$ cat config.mk
export PLATFORM = ihp-sg13g2
export DESIGN_NAME = alu_muldiv
export DESIGN_NICKNAME = d
export VERILOG_FILES = /design/src/rtl/alu_muldiv.sv
export SDC_FILE = /design/constraint.sdc
export NUM_CORES = 1
export LEC_CHECK = 0
export BUFFER_PORTS_ARGS = -buffer_cell sg13g2_buf_2
export CAP_MARGIN = 5
export CORE_MARGIN = 18
export CORE_UTILIZATION = 40
export CTS_BUF_LIST = sg13g2_buf_8
export CTS_CLUSTER_DIAMETER = 100
export DETAILED_ROUTE_END_ITERATION = 6
export HOLD_SLACK_MARGIN = 0.12
export PLACE_DENSITY = 0.55
export SLEW_MARGIN = 30
export SYNTH_ARGS = -nofsm -noshare
export SYNTH_HDL_FRONTEND = slang
export SYNTH_SLANG_ARGS = --single-unit
$ cat constraint.sdc
create_clock -name i_clock -period 3.2 [get_ports i_clock]
set_clock_uncertainty 0.1 [all_clocks]
set_input_delay 0.32 -clock i_clock [delete_from_list [all_inputs] [get_ports i_clock]]
set_output_delay 0.32 -clock i_clock [all_outputs]
set_load 0.05 [all_outputs]
$ cat src/rtl/alu_muldiv.sv
// alu_muldiv: iterative MIPS HI/LO multiply/divide unit (shift-add multiply, restoring divide).
// Define ALU_MULDIV_MADD_EN to enable MADD/MADDU (codes 6/7) accumulating into HI/LO.
module alu_muldiv #(
  parameter int NB_REG = 32,
  parameter int NB_OP  = 3,
  parameter int NB_CNT = $clog2(NB_REG) + 1
) (
  input  logic              i_clock,
  input  logic              i_reset_n,
  input  logic              i_start,
  input  logic [NB_OP-1:0]  i_op,
  input  logic [NB_REG-1:0] i_a,
  input  logic [NB_REG-1:0] i_b,
  output logic              o_busy,
  output logic              o_done,
  output logic [NB_REG-1:0] o_hi,
  output logic [NB_REG-1:0] o_lo
);
  localparam logic [NB_OP-1:0] OP_MULT  = NB_OP'(0);
  localparam logic [NB_OP-1:0] OP_MULTU = NB_OP'(1);
  localparam logic [NB_OP-1:0] OP_DIV   = NB_OP'(2);
  localparam logic [NB_OP-1:0] OP_DIVU  = NB_OP'(3);
  localparam logic [NB_OP-1:0] OP_MTHI  = NB_OP'(4);
  localparam logic [NB_OP-1:0] OP_MTLO  = NB_OP'(5);
  localparam logic [NB_OP-1:0] OP_MADD  = NB_OP'(6);
`ifdef ALU_MULDIV_MADD_EN
  localparam logic [NB_OP-1:0] OP_MADDU = NB_OP'(7);
`endif

  typedef enum logic [1:0] {IDLE, CALC, FIN} state_t;

  typedef struct packed {
    logic is_mul;
    logic is_madd;
    logic neg_res;   // product / quotient negated at the end
    logic sign_a;    // dividend sign: remainder sign and div-by-zero HI
    logic div0;
  } ctl_t;

  state_t              state;
  ctl_t                ctl;
  logic [NB_CNT-1:0]   cnt;
  logic [NB_REG-1:0]   mag_a, mag_b;
  logic [2*NB_REG-1:0] work;   // mul: {partial, multiplier}; div: {remainder, dividend/quotient}

  logic              op_mul, op_div, op_sgn, op_madd;
  logic              sa, sb;
  logic [NB_REG-1:0] abs_a, abs_b;

  always_comb begin
    op_madd = 1'b0;
`ifdef ALU_MULDIV_MADD_EN
    op_madd = (i_op == OP_MADD) || (i_op == OP_MADDU);
`endif
    op_mul = (i_op == OP_MULT) || (i_op == OP_MULTU) || op_madd;
    op_div = (i_op == OP_DIV) || (i_op == OP_DIVU);
    op_sgn = (i_op == OP_MULT) || (i_op == OP_DIV) || (i_op == OP_MADD);
    sa     = op_sgn & i_a[NB_REG-1];
    sb     = op_sgn & i_b[NB_REG-1];
    // -(-2^(N-1)) wraps to 2^(N-1), which is the right unsigned magnitude
    abs_a  = sa ? -i_a : i_a;
    abs_b  = sb ? -i_b : i_b;
  end

  logic [NB_REG:0]     add_sum, r_shift, r_diff;
  logic [2*NB_REG-1:0] work_nxt, mul_res, res;
  logic [NB_REG-1:0]   quo, rem, a_orig;

  always_comb begin
    add_sum = {1'b0, work[2*NB_REG-1:NB_REG]} + {1'b0, mag_a & {NB_REG{work[0]}}};
    r_shift = {work[2*NB_REG-1:NB_REG], work[NB_REG-1]};
    r_diff  = r_shift - {1'b0, mag_b};
    if (ctl.is_mul)
      work_nxt = {add_sum, work[NB_REG-1:1]};
    else if (!r_diff[NB_REG])
      work_nxt = {r_diff[NB_REG-1:0], work[NB_REG-2:0], 1'b1};
    else
      work_nxt = {r_shift[NB_REG-1:0], work[NB_REG-2:0], 1'b0};

    mul_res = ctl.neg_res ? -work_nxt : work_nxt;
    quo     = work_nxt[NB_REG-1:0];
    rem     = work_nxt[2*NB_REG-1:NB_REG];
    a_orig  = ctl.sign_a ? -mag_a : mag_a;

    if (ctl.is_mul) begin
`ifdef ALU_MULDIV_MADD_EN
      res = ctl.is_madd ? ({o_hi, o_lo} + mul_res) : mul_res;
`else
      res = mul_res;
`endif
    end else if (ctl.div0) begin
      res = {a_orig, {NB_REG{1'b1}}};
    end else begin
      res = {(ctl.sign_a ? -rem : rem), (ctl.neg_res ? -quo : quo)};
    end
  end

  always_ff @(posedge i_clock or negedge i_reset_n) begin
    if (!i_reset_n) begin
      state  <= IDLE;
      ctl    <= '0;
      cnt    <= '0;
      mag_a  <= '0;
      mag_b  <= '0;
      work   <= '0;
      o_busy <= 1'b0;
      o_done <= 1'b0;
      o_hi   <= '0;
      o_lo   <= '0;
    end else begin
      case (state)
        IDLE: if (i_start) begin
          if (i_op == OP_MTHI) begin
            o_hi <= i_a;
          end else if (i_op == OP_MTLO) begin
            o_lo <= i_a;
          end else if (op_mul || op_div) begin
            ctl.is_mul  <= op_mul;
            ctl.is_madd <= op_madd;
            ctl.neg_res <= sa ^ sb;
            ctl.sign_a  <= sa;
            ctl.div0    <= (i_b == '0);
            mag_a       <= abs_a;
            mag_b       <= abs_b;
            work        <= {{NB_REG{1'b0}}, (op_mul ? abs_b : abs_a)};
            cnt         <= NB_CNT'(NB_REG);
            o_busy      <= 1'b1;
            state       <= CALC;
          end
        end
        CALC: begin
          work <= work_nxt;
          cnt  <= cnt - NB_CNT'(1);
          if (cnt == NB_CNT'(1)) begin
            {o_hi, o_lo} <= res;
            o_busy       <= 1'b0;
            o_done       <= 1'b1;
            state        <= FIN;
          end
        end
        FIN: begin
          o_done <= 1'b0;
          state  <= IDLE;
        end
        default: state <= IDLE;
      endcase
    end
  end

endmodule

==> flow_metrics.py <==
metrics = {
    "floorplan": {
        "design.die.area_sq_um": 116000,
        "boundaryPins": 136,
        "tap-cell-count": 0,
        "fp.dieH_um": 341,
        "initial_core_util_pct": 40.4,
        "core.rowCount": 80,
        "die-width_um": 341,
        "placeableCoreArea_sq_um": 92000,
    },
    "cts": {
        "cts_root_buf": "sg13g2_buf_8",
        "cts_tree": "built",
        "htreeDepth": 2,
        "clk_latency_ns": 0.30,
        "worst_setup_hold_path_clk_slew_ns": 0.03,
        "maximum_clock_path_buffer_count": 3,
        "tritoncts_num_sinks": 206,
        "cts_made_buffers": 32,
    },
    "sta": {
        "final.setup.worst_slack_ns": -0.211,
        "slew_headroom_pct": 75.5,
        "drv_fanout": 0,
        "hold_viol_final": 0,
        "finalWorstPathRequiredPeriod_ns": 3.41,
        "worst_pin_slew_ns": 0.614,
        "count_of_final_max_slew_check_failures": 0,
        "finalHoldWorstSlack_ns": 0.180,
        "setup_viol_count_final": 30,
        "grt_setup_unrepaired": "yes",
        "timing.final.crit_share_pct": 107,
        "timing.fmax_mhz": 293,
    },
    "critical_path": {
        "worst_path_largest_cell_delay_ns": 0.23,
        "critical_path.top_delay_family": "simple AND/OR/NAND/NOR gates",
        "worstPathArrival_ns": 3.46,
        "critical_path.endpoint_type": "flop",
        "path_max_fanout": 6,
        "cp_num_buf_inv": 7,
        "cp_data_required_time_ns": 3.25,
        "critical_path_class": "reg -> reg",
        "critical_path.cell_chain": "xnor2_1 -> nand4_1 -> nor4_2 -> o21ai_1 -> buf_2 -> buf_1 -> and4_1 -> o21ai_1 -> buf_1 -> nand3_1 -> buf_2 -> buf_2 -> and4_1 -> or3_1 -> nor4_2 -> nand3_1 -> buf_4 -> nor3_2 -> nand4_1 -> buf_2 -> nand4_1 -> nand4_1 -> a22oi_1",
        "critical_path.startpoint_type": "flop",
        "cpMaxStageDelayCell": "sg13g2_nand4_1",
    },
    "synth": {
        "synth.most_common_cell": "sg13g2_nand2_1",
        "synth_top_cell_area_share_pct": 27.1,
        "post_synth_most_frequent_cells": "sg13g2_nand2_1, sg13g2_o21ai_1, sg13g2_buf_1",
        "synth.net_count": 3018,
        "synth-seq-area-share_pct": 27.1,
        "synth.largest_area_cell": "sg13g2_dfrbpq_1",
        "ys_seq_elements": 206,
        "postSynth.topFlopCell": "sg13g2_dfrbpq_1",
        "synth.lib_cells_used.distinct": 38,
        "postSynthAreaPerCell_sq_um": 12.6,
        "ys.warnings.count": 1,
        "area_of_the_mapped_netlist_sq_um": 37200,
        "synth_top_cells_by_area": "sg13g2_dfrbpq_1, sg13g2_o21ai_1, sg13g2_xnor2_1",
        "syn-instance-count": 2948,
    },
    "status": {
        "violations": "setup timing",
        "status": "finished, violations left",
    },
    "place": {
        "dpl.cell_count": 3449,
        "gpl.final_weighted_congestion": 0.572,
        "io_buffer_count": 135,
        "hpwl_after_detailed_placement_mm": 96.3,
        "dp_slack_ns": -0.330,
    },
    "cells_and_area": {
        "instances_no_fill": 3577,
        "regArea_sq_um": 10100,
        "areaGrowthSynthToFinish_pct": 16.5,
        "multiInputGateArea_sq_um": 23500,
        "fill_cells": 5847,
        "num_antenna_cells": 0,
        "nets": 3646,
        "drive_above_1_share_pct": 11.9,
    },
    "global_routing": {
        "grt_pass1_wl_mm": 169,
        "grt_antenna_before_repair": 0,
        "groute.usage.overall_pct": 12.6,
        "grt_pass1_vias": 23000,
        "grt_start_max_net_pins": 9,
        "globalRouteOverflowTotal": 0,
    },
    "routing": {
        "dr_total_vias": 23700,
        "vias_per_cell": 6.62,
        "drt_first_pass_iters": 5,
        "route.detailed.drc": 0,
        "detail_route.iter0.violations": 1828,
        "wirelength_mm": 116,
        "detail_route_antenna_nets": 0,
        "drt-wirelength-per-cell_um": 32.4,
    },
    "min_path": {
        "hold_class": "reg -> reg",
    },
    "flow_run": {
        "cap_viol_max_count": 0,
    },
}
flip-flops by register name (all words and copies together) (netlist names):
register,count
ctl,4
cnt,6
state,2
o_done,1
o_hi,32
mag_a,32
o_busy,1
o_lo,32
work,64
mag_b,32
layer usage:
metal / vias up / wire [um] / part of all wire [%] / global-route usage (%)
Metal5: - / 164 / 0.14 / 0.0263
Metal4: 23 / 7110 / 6.1 / 0.615
Metal3: 957 / 53600 / 46 / 20.9
Metal2: 11300 / 55100 / 47 / 29.5
Metal1: 11500 / - / - / -
placed cells by master (no fill, tap or decap), types with 41 or more instances in the layout:
cell type,instances
sg13g2_mux2_1,89
sg13g2_xnor2_1,176
sg13g2_nor2_1,196
sg13g2_xor2_1,86
sg13g2_a22oi_1,81
sg13g2_nand2_1,315
sg13g2_nand2b_1,77
sg13g2_a21o_1,58
sg13g2_nand3_1,94
sg13g2_and2_1,51
sg13g2_buf_8,62
sg13g2_buf_2,218
sg13g2_a221oi_1,69
sg13g2_o21ai_1,314
sg13g2_buf_1,728
sg13g2_nand4_1,41
sg13g2_a21oi_1,184
sg13g2_inv_1,111
sg13g2_dfrbpq_1,196
sg13g2_nor3_1,81
cells by family (layout without fill, tap and decap cells):
group / after synthesis / after routing / share of synthesized area (%)
buf+inv: 515 / 1144 / 11.1
compound gates: 734 / 734 / 19.9
flops: 206 / 206 / 27.1
simple gates: 1142 / 1142 / 27.3
xor+xnor: 262 / 262 / 10.2
mux: 89 / 89 / 4.34
worst paths after layout:
path                            startpoint         to  slack, ns  cells after the start
worst max-delay path              work[39]   o_hi[23]      -0.21                     23
worst min-delay path              o_lo[17]   o_lo[17]       0.18                      2
worst max register to register    work[39]   o_hi[23]      -0.21                     23
worst min register to register    o_lo[17]   o_lo[17]       0.18                      2
max in group asynchronous        i_reset_n  mag_b[13]       1.78                      5
min in group asynchronous        i_reset_n   o_hi[30]       0.39                      2
stage by stage:
stage / util, % / TNS (ns) / cell area, sq um
3_5_place_dp: 44.5 / -6.25 / 40900
4_1_cts: 46.3 / -0.452 / 42600
3_3_place_gp: 44.5 / -6.73 / 40900
6_report: 47.1 / -3.13 / 43300
2_1_floorplan: - / 0 / 37200
5_1_grt: 47.1 / -11.67 / 43300
tightest hold or removal path, cell delays in order (launching register included):
cell and delay, ns:
sg13g2_dfrbpq_1 0.18, sg13g2_nand2_1 0.03, sg13g2_o21ai_1 0.04
area by class of cell:
| class | count | area share (%) |
|---|---|---|
| inverters | 115 | 1.47 |
| repair buffers | 994 | 19.1 |
| clock inverters | 2 | 0.0670 |
| clock buffers | 33 | 1.80 |
| multi-input cells | 2227 | 54.2 |
| flip-flops and latches | 206 | 23.3 |
repair_timing:
action | in CTS | in global routing
resized for setup | 56 | 101
cloned | 0 | 0
pin swaps | 83 | 111
setup buffers | 72 | 35
hold buffers | 0 | 0
endpoints found under the setup margin | 40 | 44
Power is not shown: default switching activity piles up to over one toggle a cycle in this logic, so the estimate is an artifact.
